<file path="src/rtl/alu_result_stage.sv">
// EX-stage ALU result select, flag derivation and 2-entry skid buffer
// toward the EX/MEM boundary.
module alu_result_stage #(
  parameter int N    = 32,
  parameter int TAGW = 5
) (
  input  logic            clk,
  input  logic            rst_n,
  input  logic            flush,
  input  logic            in_valid,
  output logic            in_ready,
  input  logic [N-1:0]    lu_res,
  input  logic [N-1:0]    add_res,
  input  logic            add_ovf,
  input  logic [N-1:0]    b,
  input  logic [1:0]      sel,
  input  logic            ovf_en,
  input  logic [TAGW-1:0] tag_in,
  output logic            out_valid,
  input  logic            out_ready,
  output logic [N-1:0]    out_res,
  output logic            out_zero,
  output logic            out_trap,
  output logic [TAGW-1:0] out_tag
);

  typedef struct packed {
    logic [N-1:0]    res;
    logic            zero;
    logic            trap;
    logic [TAGW-1:0] tag;
  } ent_t;

  ent_t in_e;
  ent_t m_q;
  ent_t s_q;
  logic m_valid;
  logic s_valid;
  logic accept;
  logic drain;
  logic [N-1:0] sel_res;

  always_comb begin
    sel_res = '0;
    unique case (1'b1)
      (sel == 2'b00): sel_res = lu_res;
      (sel == 2'b01): sel_res = add_res;
      (sel == 2'b10): sel_res = {{(N-1){1'b0}},
                                 add_res[N-1] ^ add_ovf};
      (sel == 2'b11): sel_res = b;
      default:        sel_res = '0;
    endcase
  end

  always_comb begin
    in_e      = '0;
    in_e.res  = sel_res;
    in_e.zero = (sel_res == '0);
    in_e.trap = ovf_en & add_ovf & (sel == 2'b01);
    in_e.tag  = tag_in;
  end

  // in_ready depends only on skid occupancy, never on out_ready
  assign in_ready = !s_valid;
  assign accept   = in_valid & in_ready;
  assign drain    = m_valid & out_ready;

  always_ff @(posedge clk or negedge rst_n) begin
    if (!rst_n) begin
      m_valid <= 1'b0;
      s_valid <= 1'b0;
      m_q     <= '0;
    end else if (flush) begin
      m_valid <= 1'b0;
      s_valid <= 1'b0;
    end else if (m_valid && s_valid) begin
      if (drain) begin
        m_q     <= s_q;
        s_valid <= 1'b0;
      end
    end else if (m_valid) begin
      if (drain && accept) begin
        m_q <= in_e;
      end else if (drain) begin
        m_valid <= 1'b0;
      end else if (accept) begin
        s_valid <= 1'b1;
      end
    end else if (accept) begin
      m_q     <= in_e;
      m_valid <= 1'b1;
    end
  end

  // skid data is qualified by s_valid, so it needs no reset
  always_ff @(posedge clk) begin
    if (m_valid && !drain && accept) begin
      s_q <= in_e;
    end
  end

  assign out_valid = m_valid;
  assign out_res   = m_q.res;
  assign out_zero  = m_q.zero;
  assign out_trap  = m_q.trap;
  assign out_tag   = m_q.tag;

endmodule

</file>
<file path="config.mk">
export PLATFORM = asap7
export DESIGN_NAME = alu_result_stage
export DESIGN_NICKNAME = d
export VERILOG_FILES = /design/src/rtl/alu_result_stage.sv
export SDC_FILE = /design/constraint.sdc
export NUM_CORES = 1
export LEC_CHECK = 0
export ABC_CLOCK_PERIOD_IN_PS = 310
export BUFFER_PORTS_ARGS = -buffer_cell BUFx4_ASAP7_75t_R
export CAP_MARGIN = 20
export CORE_MARGIN = 2
export CORE_UTILIZATION = 50
export CORNER = BC
export CTS_CLUSTER_SIZE = 20
export DETAILED_ROUTE_END_ITERATION = 6
export GPL_ROUTABILITY_DRIVEN = 0
export PLACE_DENSITY = 0.86
export SYNTH_ARGS = -nofsm -noshare
export SYNTH_HDL_FRONTEND = slang
export SYNTH_SLANG_ARGS = --single-unit
</file>
<file path="constraint.sdc">
# times in ps, capacitances in fF
create_clock -name clk -period 310 [get_ports clk]
set_clock_uncertainty 20 [all_clocks]
set_input_delay 93 -clock clk [delete_from_list [all_inputs] [get_ports clk]]
set_output_delay 93 -clock clk [all_outputs]
set_load 2 [all_outputs]
</file>
# --- Word level (Yosys, flattened, before mapping) ---
# Index checks and enable logic that the tools add are counted.
word_totals:
  ramBits: 0
  latch_bits: 0
  romBits: 0
  wordCells: 57
  n_memories: 0
  in_bits: 110
  out_inout_bits: 41
  reg_bits: 80
op_classes:
  eq_ne: 9
  shift: 0
  n_mux: 19
  n_bitwise: 6
  n_reduce_logical: 13
  n_div: 0
  magnitude_cmp: 0
  addsub: 0
  multipliers: 0
ops:
  columns: ["cell", "count"]
  rows:
  - ["2-to-1 mux 39 bit", 5]
  - ["one-hot mux 32 bit (4 select lines)", 1]
  - ["zero test 32 bit", 1]
  - ["2-to-1 mux 1 bit", 13]
  - ["!= test 3 bit, second input constant", 2]
  - ["nonzero test 3 bit", 2]
  - ["AND reduction 5 bit", 1]
  - ["bitwise AND 1 bit", 4]
  - ["equality test 2 bit, second input constant", 2]
  - ["logical AND 1 bit", 4]
  - ["!= test 2 bit, second input constant", 2]
  - ["AND reduction 4 bit", 1]
  - ["nonzero test 4 bit", 1]
  - ["!= test 3 x 1 -> 1 bit, second input constant", 1]
  - ["!= test 3 x 2 -> 1 bit, second input constant", 1]
  - ["equality test 2 x 1 -> 1 bit, second input constant", 1]
  - ["zero test 1 bit", 2]
  - ["zero test 2 bit", 1]
  - ["NOT 1 bit", 1]
  - ["XOR 1 bit", 1]

# --- Longest topological paths before layout ---
# Gate-level depths: netlist (run 1).
logic_depth:
  word_depth: 8
  depth_mapped: 9
  ltp_nobuf: 7

# --- Worst setup path after synthesis (run 1) ---
# Ideal clock, no wire load.
synth_path:
  kind: "in2reg"
  start: "input sel[1]"
  end: "register m_q (netlist bit out_zero)"
  arrival_time_ps: 268.1
  path_slack_ps: 6.5
  required_time_ps: 274.6
  cell_stages: 9
  path_buffers: 2
  setup_ps: 15.4
  path_cell_list: "BUFx6f -> BUFx6f -> AND2x2 -> AO21x1 -> AO22x1 -> OR4x1 -> OR5x1 -> OR4x1 -> AOI22x1"
synth_via:
  elab_chain_cells: 6
  word_cells_on_any_way: 10
  cone_classes: "eq/ne: 3; mux: 5; reduce/logical: 2"
synth_rtl:
  columns: ["element", "line_no", "source"]
  rows:
  - ["start: declaration", "16", "input logic [1:0] sel,"]
  - ["equality test 2 bit, or another cell as far along", "50", "(sel == 2'b11): sel_res = b;"]
  - ["one-hot mux 32 bit (4 select lines) (*)", "45", "unique case (1'b1)"]
  - ["zero test 32 bit (*)", "58", "in_e.zero = (sel_res == '0);"]
  - ["2-to-1 mux 39 bit (on tied branches)", "89, 82", null]
  - ["2-to-1 mux 39 bit (*)", "81", "end else if (m_valid) begin"]
  - ["2-to-1 mux 39 bit (*)", "76", "end else if (m_valid && s_valid) begin"]
  - ["end signal: assignment", "78", "m_q <= s_q;"]
  - ["end signal: assignment", "83", "m_q <= in_e;"]
  - ["end signal: assignment", "90", "m_q <= in_e;"]
  - ["end: declaration", "35", "ent_t m_q;"]
# Every way passes the cells marked *; elsewhere a longest branch is shown, timed or not. The select of a mux whose other input is x is not followed.
# A chain may end at the register's enable or synchronous reset.

# --- Worst setup path in the final report (run 1) ---
# Ends and elaborated chain as after synthesis.

==> results of run 1 <==
==> path summary, 6_finish.rpt <==
path                                to  depth (start not counted)    start  slack, ps
hold / removal                  s_q[6]                          1   s_q[6]         15
setup reg to reg           out_res[30]                          5  s_valid         56
min in group asynchronous  out_res[21]                          1    rst_n         34
max in group asynchronous     out_zero                          1    rst_n        208
setup / recovery              out_zero                          9   sel[1]         38
hold reg to reg                 s_q[6]                          1   s_q[6]         15
==> logic make-up (layout without fill, tap and decap cells) <==
logic type / count (synthesis) / in the layout / share of synthesized area [%]
buf+inv: 85 / 262 / 7.98
other cells: 1 / 41 / 0.0688
xor+xnor: 1 / 1 / 0.252
flops: 80 / 80 / 42.3
simple gates: 129 / 129 / 18.1
compound gates: 186 / 186 / 31.3
==> state kept, by name (all words and copies together), names as in the netlist <==
register,cells
out_valid,1
s_q,39
out_res,32
out_zero,1
out_tag,5
s_valid,1
out_trap,1
==> cells in the mapped netlist, types with 7 or more instances <==
cell type and count:
AND2x2 32, AO21x1 65, AO22x1 29, AOI21x1 7, BUFx2 36, DFFASRHQNx1 41, DFFHQNx1 39, INVx1 44
NAND2x1 79, OA211x2 38, OA21x2 39, OR4x1 9
==> power by group through the flow <==
stage          Combinational (uW)  Sequential [uW]  Clock (uW)
3_5_place_dp                  447              575           0
6_report                      446              563         251
2_1_floorplan                 274              567           0
5_1_grt                       467              568         264
3_3_place_gp                  442              572           0
4_1_cts                       449              563         252
==> stage by stage <==
stage               area (sq um)  hold WS, ps  worst slack (ps)
floorplan                   65.3         13.8              6.53
global placement            85.0         14.5             -5.34
detailed placement          85.0         14.8             -9.31
CTS                         86.7         15.0              39.2
global route                86.7         15.8              34.9
finish                      86.7         14.7              38.3
==> worst register-to-register path: cells and delay by family, from the launching register on <==
kind                   cells  stage delay, ps
DFF                        1              71
and+or+nand+nor            2              69
buffers and inverters      1              48
AOI/OAI and AO/OA          2              32
==> routing by layer <==
layer,GRT usage (%),part of all wire [%],wire [microns]
M6,0,0,0
M7,0,0,0
M4,7.11,19,306
M2,17.1,34,538
M3,14.4,42,662
M5,2.67,4.7,75
==> area by class of cell <==
class                      count  area (sq um)
clock inverter                 4         0.335
timing repair buffer         201          20.3
clock buffer                  12          1.36
multi-input combinational    316          31.6
tap                           82          2.39
inverter                      45          1.98
sequential                    80          26.9
tie                           41          1.79
fill                         625          37.1
==> impl_metrics.tcl, run 1 <==
set metrics [dict create \
    peakVddDrop_uv 9630 \
    cts_buffers 9 \
    netlist_top_cells_area "DFFASRHQNx1, DFFHQNx1, NAND2x1" \
    finalSetupTns_ps 0 \
    drtIter0Drc 145 \
    ys_seq_elements 80 \
    crit_top_cell "OR4x1" \
    path_max_fanout 7 \
    final_cell_mix "BUFx4, NAND2x1, AO21x1" \
    synthCells 482 \
    netSwitchingPower_uw 375 \
    core_sq_um 124 \
    yosysTopAreaCell "DFFASRHQNx1" \
    ys.flop_type "DFFASRHQNx1" \
    final_common_cell "BUFx4" \
    hpwl_microns 1310 \
    fin_crit_sh_pct 87.7 \
    fin_crit_ps 272 \
    dpl.cell_count 765 \
    fmax_mhz 3680 \
    wire_per_inst_microns 2.03 \
    insertion_delay_ps 48 \
    p_per_area_nw_per_um2 14500 \
    grt_pass1_vias 5002 \
    fin_total_pwr_uw 1260 \
    swShare_pct 29.8 \
    start_util_pct 51.4 \
    status "finished, final reports clean" \
    dr.pass1.iters 3 \
    cp.required_ps 322 \
    clk_pin_slew_ps 19 \
    cpPeakStageDelay_ps 36 \
    hold_buffers 0 \
    cts_setup_buffers 0 \
    p_int_uw 885 \
    cp_top_family "simple AND/OR/NAND/NOR gates" \
    end_kind "flip-flop" \
    synthDistinctLibCells 28 \
    synth_warnings 1 \
    hold_viol_final 0 \
    die_x_microns 15.3 \
    routed_wl_microns 1580 \
    hp-class "flip-flop to flip-flop" \
    yosysTopAreaCellShare_pct 24.4 \
    port_buffers 150 \
    p_clk_share_pct 20.0 \
    overflow 0 \
    syn_to_final_growth_pct 36.4 \
    synth_async_sr_flop_share_pct 51.2 \
    worstPathCellList "BUFx4 > BUFx6f > AND2x2 > AO21x1 > AO22x1 > OR4x1 > OR5x1 > OR4x1 > AOI22x1" \
    netlist_area_sq_um 63.6 \
    grt_first_pass_wirelength_microns 2510 \
    worstSetupPathType "input port to flip-flop" \
    nNetsFinal 804 \
    clk_path_buf_depth 2 \
    setup_viol 0 \
    power.leakage_uw 0.0503 \
    drive_above_1_share_pct 47.6 \
    htree_levels 3 \
    rows 41 \
    rsz0062_at_grt "no" \
    routed-via-count 5201 \
    viasPerCell 6.66 \
    grt_usage_pct 8.29 \
    final_util_pct 70.0 \
    ctsRootBufferMaster "BUFx4" \
    pwr-share-comb_pct 35.4 \
    avgSynthCellArea_sq_um 0.132 \
    critPathLaunchType "input port" \
    yosysSeqAreaShare_pct 42.3 \
    die_y_microns 15.3 \
    cp.arrival_ps 284 \
    critPathBufInv 2 \
    die_area_sq_um 233 \
    instances_no_fill 781 \
    antenna_cells 0 \
    slew_headroom_pct 71.5 \
    p_seq_share_pct 44.7 \
    drv_cap 0 \
    pin_count 151 \
    ant_nets 0 \
    drcViolationCount 0 \
    drv_slew 0 \
    cp_slowest_cell "OR5x1" \
    cts_resized 0 \
    cts_num_sinks 80 \
    worst_pin_slew_ps 91.3 \
    cts_tree "done" \
    grt_max_degree 42 \
]
Power figures use the tool's default switching activity.
==> inputs of run 2 (changes only) <==
--- a/config.mk
+++ b/config.mk
@@ -6,15 +6,16 @@
 export NUM_CORES = 1
 export LEC_CHECK = 0
 export ABC_CLOCK_PERIOD_IN_PS = 310
-export BUFFER_PORTS_ARGS = -buffer_cell BUFx4_ASAP7_75t_R
 export CAP_MARGIN = 20
 export CORE_MARGIN = 2
 export CORE_UTILIZATION = 50
 export CORNER = BC
 export CTS_CLUSTER_SIZE = 20
 export DETAILED_ROUTE_END_ITERATION = 6
+export DONT_BUFFER_PORTS = 1
 export GPL_ROUTABILITY_DRIVEN = 0
-export PLACE_DENSITY = 0.86
+export PLACE_DENSITY = 0.76
+export RECOVER_POWER = 25
 export SYNTH_ARGS = -nofsm -noshare
 export SYNTH_HDL_FRONTEND = slang
 export SYNTH_SLANG_ARGS = --single-unit
==> run 2 against run 1 <==
Net effect: register-to-register slack got worse by 4 ps; utilization is 15 points lower; worst hold slack got worse by 9.3 ps; sequential cell count unchanged; critical path type unchanged; largest cell class unchanged.
==> impl_metrics.tcl, run 2 (synthesized netlist as in run 1, its figures left out) <==
set metrics [dict create \
    multi_input_area_sq_um 31.6 \
    rsz0062_at_grt "no" \
    drtIter0Drc 128 \
    rows 41 \
    critPathLaunchType "input port" \
    regMostFlops "s_q" \
    drive_above_1_share_pct 28.7 \
    hpwl_microns 1210 \
    hold_viol_final 0 \
    viasPerCell 7.54 \
    power.leakage_uw 0.0364 \
    drcViolationCount 0 \
    peakVddDrop_uv 6130 \
    grt_usage_pct 7.75 \
    routed_wl_microns 1510 \
    fillers 646 \
    start_util_pct 51.4 \
    grt_first_pass_wirelength_microns 2260 \
    cts_tree "done" \
    clk_pin_slew_ps 20 \
    dr.pass1.iters 4 \
    hp-class "input port to asynchronous set/reset pin" \
    holdWs_ps 5.44 \
    syn_to_final_growth_pct 7.02 \
    clk_path_buf_depth 2 \
    ctsRootBufferMaster "BUFx4" \
    insertion_delay_ps 49 \
    drv_slew 0 \
    pwr-share-comb_pct 26.1 \
    p_int_uw 765 \
    cts_num_sinks 80 \
    hold_buffers 0 \
    routed-via-count 4488 \
    finalSetupTns_ps 0 \
    worstSetupPathType "input port to flip-flop" \
    register_area_sq_um 26.9 \
    wire_per_inst_microns 2.54 \
    status "finished, final reports clean" \
    p_seq_share_pct 50.3 \
    cts_setup_buffers 0 \
    die_area_sq_um 233 \
    setup_viol 0 \
    cp.arrival_ps 276 \
    port_buffers 0 \
    htree_levels 3 \
    slew_headroom_pct 70.7 \
    die_y_microns 15.3 \
    fin_crit_ps 263 \
    nNetsFinal 618 \
    antenna_cells 0 \
    grt_pass1_vias 3957 \
    end_kind "flip-flop" \
    pin_count 151 \
    fin_crit_sh_pct 84.8 \
    largest_register_ff_count 39 \
    netSwitchingPower_uw 351 \
    grt_max_degree 42 \
    ant_nets 0 \
    fmax_mhz 3800 \
    p_per_area_nw_per_um2 16400 \
    reg2reg_depth 6 \
    fin_total_pwr_uw 1120 \
    cts_buffers 9 \
    overflow 0 \
    final_cell_mix "NAND2x1, AO21x1, INVx1" \
    cp.required_ps 323 \
    path_max_fanout 35 \
    final_common_cell "NAND2x1" \
    core_sq_um 124 \
    cts_resized 0 \
    die_x_microns 15.3 \
    drv_cap 0 \
    p_clk_share_pct 23.6 \
    swShare_pct 31.5 \
    worst_pin_slew_ps 93.8 \
]
[run 2: cell types whose count changed in the layout (fill, tap and decap cells not counted), sizes merged]
cell	change
BUF	-187
INV	+1
[run 2: power by group through the flow]
stage	registers, uW	clock network (uW)	logic (uW)
finish	561	263	292
floorplan	567	0	274
global route	567	277	310
global placement	572	0	291
CTS	562	265	296
detailed placement	574	0	295
[run 2: area by class of cell]
type                    count  area share (%)
clock inverters             5           0.686
well taps                  82            3.51
repair buffers             15            2.27
flip-flops and latches     80            39.6
tie cells                  41            2.64
multi-input cells         316            46.5
clock buffers              11            1.95
inverters                  45            2.91
[run 2: metrics by stage]
stage | setup slack [ps] | cell area, sq um | cells | util, %
floorplan | 6.53 | 65.3 | 522 | -
global placement | 5.80 | 66.2 | 579 | 53.5
detailed placement | 3.87 | 66.2 | 579 | 53.5
CTS | 53.6 | 68.0 | 595 | 55.0
global route | 43.8 | 68.0 | 595 | 55.0
finish | 47.1 | 68.0 | 595 | 55.0
[run 2: layer usage]
metal  wire length (microns)  track usage, %  part of all wire (%)
M6                         0               0                     0
M7                         0               0                     0
M3                       573            12.1                    38
M4                       306            7.28                    20
M5                        74            2.40                   4.9
M2                       557            17.1                    37
[run 2: final timing paths]
kind | start | end | slack (ps)
min reg2reg | s_q[6] | s_q[6] | 15
max in group asynchronous | rst_n | out_tag[1] | 245
max | sel[1] | out_zero | 47
min in group clk | s_q[6] | s_q[6] | 15
min | rst_n | out_res[7] | 5
max reg2reg | out_valid | out_res[5] | 52
[run 2: worst max-delay path: stages]
cell and delay [ps]:
INVx2 24, AO21x1 24, AO22x1 24, OR4x1 28
OR5x1 35, OR4x1 29, AOI22x1 11
==> inputs of run 3 (changes only) <==
--- a/config.mk
+++ b/config.mk
@@ -5,7 +5,8 @@
 export SDC_FILE = /design/constraint.sdc
 export NUM_CORES = 1
 export LEC_CHECK = 0
-export ABC_CLOCK_PERIOD_IN_PS = 310
+export ABC_AREA = 1
+export ABC_CLOCK_PERIOD_IN_PS = 231
 export CAP_MARGIN = 20
 export CORE_MARGIN = 2
 export CORE_UTILIZATION = 50
@@ -14,7 +15,7 @@
 export DETAILED_ROUTE_END_ITERATION = 6
 export DONT_BUFFER_PORTS = 1
 export GPL_ROUTABILITY_DRIVEN = 0
-export PLACE_DENSITY = 0.76
+export PLACE_DENSITY = 0.78
 export RECOVER_POWER = 25
 export SYNTH_ARGS = -nofsm -noshare
 export SYNTH_HDL_FRONTEND = slang
==> constraint.sdc (replaced) <==
# times in ps, capacitances in fF
create_clock -name clk -period 231 [get_ports clk]
set_clock_uncertainty 20 [all_clocks]
set_input_delay 69.3 -clock clk [delete_from_list [all_inputs] [get_ports clk]]
set_output_delay 69.3 -clock clk [all_outputs]
set_load 2 [all_outputs]
==> run 3 against run 2 <==
Net effect: synthesized area up 15%; worst hold slack gained 1.2 ps; first-iteration DRC count grew 1.6%; clock power increased by 45%; setup slack lost 45 ps; design area grew 21%; utilization grew 2.4 points; largest power group unchanged.
==> impl_metrics.tcl, run 3 <==
set metrics [dict create \
    cpPeakStageDelay_ps 56 \
    synth_warnings 1 \
    final_cell_mix "NAND2x1, AO21x1, INVx1" \
    core_sq_um 143 \
    dr.pass1.iters 4 \
    drtIter0Drc 130 \
    dpl.cell_count 720 \
    setup_ws_ps 1.71 \
    drive_above_1_share_pct 18.6 \
    p_per_area_nw_per_um2 19000 \
    ant_nets 0 \
    worstSetupPathType "flip-flop to flip-flop" \
    path_max_fanout 9 \
    fmax_mhz 4360 \
    overflow 0 \
    peakVddDrop_uv 4820 \
    setup_viol 0 \
    m2_length_microns 565 \
    fin_crit_sh_pct 99.3 \
    power.leakage_uw 0.0453 \
    design_area_sq_um 82.0 \
    netlist_top_cells_area "DFFASRHQNx1, DFFHQNx1, NAND2x1" \
    grt_first_pass_wirelength_microns 2590 \
    cts_buffers 9 \
    final_common_cell "NAND2x1" \
    hold_end "out_valid" \
    fillers 750 \
    yosysMostFrequentCell "NAND2x1" \
    cts_num_sinks 80 \
    cp.required_ps 244 \
    synthCells 583 \
    slew_headroom_pct 54.7 \
    routed_wl_microns 1700 \
    routed-via-count 5229 \
    yosysTopAreaCell "DFFASRHQNx1" \
    wire_per_inst_microns 2.29 \
    worst_pin_slew_ps 145 \
    worstPathCellList "NOR2x1 > OR4x1 > NAND2x1 > INVx2 > BUFx6f > AO21x1 > AO21x1 > OAI21x1" \
    crit-reg2reg-capture "out_res[26]" \
    dr_wl_m3_microns 713 \
    reg2reg_depth 8 \
    regMostFlops "s_q" \
    yosysTopAreaCellShare_pct 21.2 \
    clk_path_buf_depth 2 \
    grt_usage_pct 7.79 \
    grt_pass1_vias 4727 \
    r2r-start "s_valid" \
    die_y_microns 16.1 \
    htree_levels 3 \
    worstHoldStart "flush" \
    status "finished, final reports clean" \
    largest_register_ff_count 39 \
    die_x_microns 16.1 \
    end_kind "flip-flop" \
    rows 44 \
    netlist_area_sq_um 73.2 \
    viasPerCell 7.03 \
    syn_to_final_growth_pct 12.1 \
    nNetsFinal 761 \
    netlist_top_cells_count "NAND2x1, AO21x1, INVx1" \
    hold_viol_final 0 \
    ctsRootBufferMaster "BUFx4" \
    crit_top_cell "AO21x1" \
    post-place-ws_ps -21.3 \
    rsz0062_at_grt "yes" \
    cts_tree "done" \
    cp_slowest_cell "DFFASRHQNx1" \
    placed_cell_area_sq_um 79.2 \
    antenna_cells 0 \
    holdWs_ps 6.64 \
    grt_max_degree 66 \
    drv_cap 0 \
    drv_slew 0 \
    port_buffers 0 \
    yosysSeqAreaShare_pct 36.8 \
    hold_depth 2 \
    hp-class "input port to flip-flop" \
    synthDistinctLibCells 21 \
    cp.arrival_ps 242 \
    clk_pin_slew_ps 19 \
    wl_m4_microns 357 \
    die_area_sq_um 259 \
    start_util_pct 51.2 \
    ys_seq_elements 80 \
    synth_async_sr_flop_share_pct 51.2 \
    hpwl_microns 1340 \
    fin_crit_ps 229 \
    avgSynthCellArea_sq_um 0.126 \
    critPathLaunchType "flip-flop" \
    finalSetupTns_ps 0 \
    r2r_slack_ps 2 \
    insertion_delay_ps 47 \
    ys.flop_type "DFFASRHQNx1" \
    drcViolationCount 0 \
    instances_no_fill 744 \
    pin_count 151 \
    startpoint "s_valid" \
]
[run 3: metal layers]
metal | vias up | share of wire, % | GRT usage [%]
M7 | - | 0 | 0
M6 | 0 | 0 | 0
M5 | 0 | 3.8 | 2.62
M4 | 63 | 21 | 7.20
M3 | 425 | 42 | 13.1
M2 | 2737 | 33 | 15.8
M1 | 2004 | - | -
[run 3: critical path, delay by kind of cell, from the launching register on]
| kind | cells | cell delay [ps] |
|---|---|---|
| AOI/OAI and AO/OA | 3 | 42 |
| buffers and inverters | 2 | 31 |
| DFF | 1 | 56 |
| and+or+nand+nor | 3 | 61 |
[run 3: cells by family after synthesis]
kind of cell	share of synthesized area [%]
AO/OA/AOI/OAI	25.2
flip-flops	36.8
AND/OR/NAND/NOR	29.6
buffers and inverters	8.19
XOR/XNOR	0.219
other	0.0598
[run 3: area by class of cell]
class | instances | area, sq um | share of cell area, %
Timing Repair Buffer | 59 | 5.72 | 6.97
Tie cell | 41 | 1.79 | 2.19
Inverter | 61 | 2.70 | 3.29
Multi-Input combinational cell | 399 | 40.4 | 49.2
Clock inverter | 1 | 0.0729 | 0.0889
Tap cell | 88 | 2.57 | 3.13
Clock buffer | 15 | 1.92 | 2.35
Sequential cell | 80 | 26.9 | 32.8
[run 3: worst max path at each step]
| stage | end | slack [ps] |
|---|---|---|
| CTS | out_res[26] | 0.7 |
| finish | out_res[26] | 2 |
| global route | out_res[7] | -2 |
| floorplan | s_q[6] | -19 |
| global placement | s_q[6] | -18 |
| detailed placement | s_q[6] | -21 |
[run 3: where the power goes]
group / internal [uW] / switching [uW] / leakage (uW)
logic: 209 / 237 / 0.0332
clock network: 208 / 175 / 0.00163
registers: 652 / 81.7 / 0.0105
total: 1070 / 493 / 0.0453
[run 3: per-stage QoR]
| step | utilization, % | total power (uW) |
|---|---|---|
| global route | 57.3 | 1610 |
| detailed placement | 55.4 | 1190 |
| CTS | 56.8 | 1560 |
| floorplan | - | 1130 |
| global placement | 55.4 | 1180 |
| finish | 57.3 | 1560 |
[run 3: what timing repair did]
action,in CTS,in global routing
endpoints found under the setup margin,0,28
gates resized for setup,0,9
setup buffers,0,1
hold buffers,1,5
hold endpoints to repair,41,5
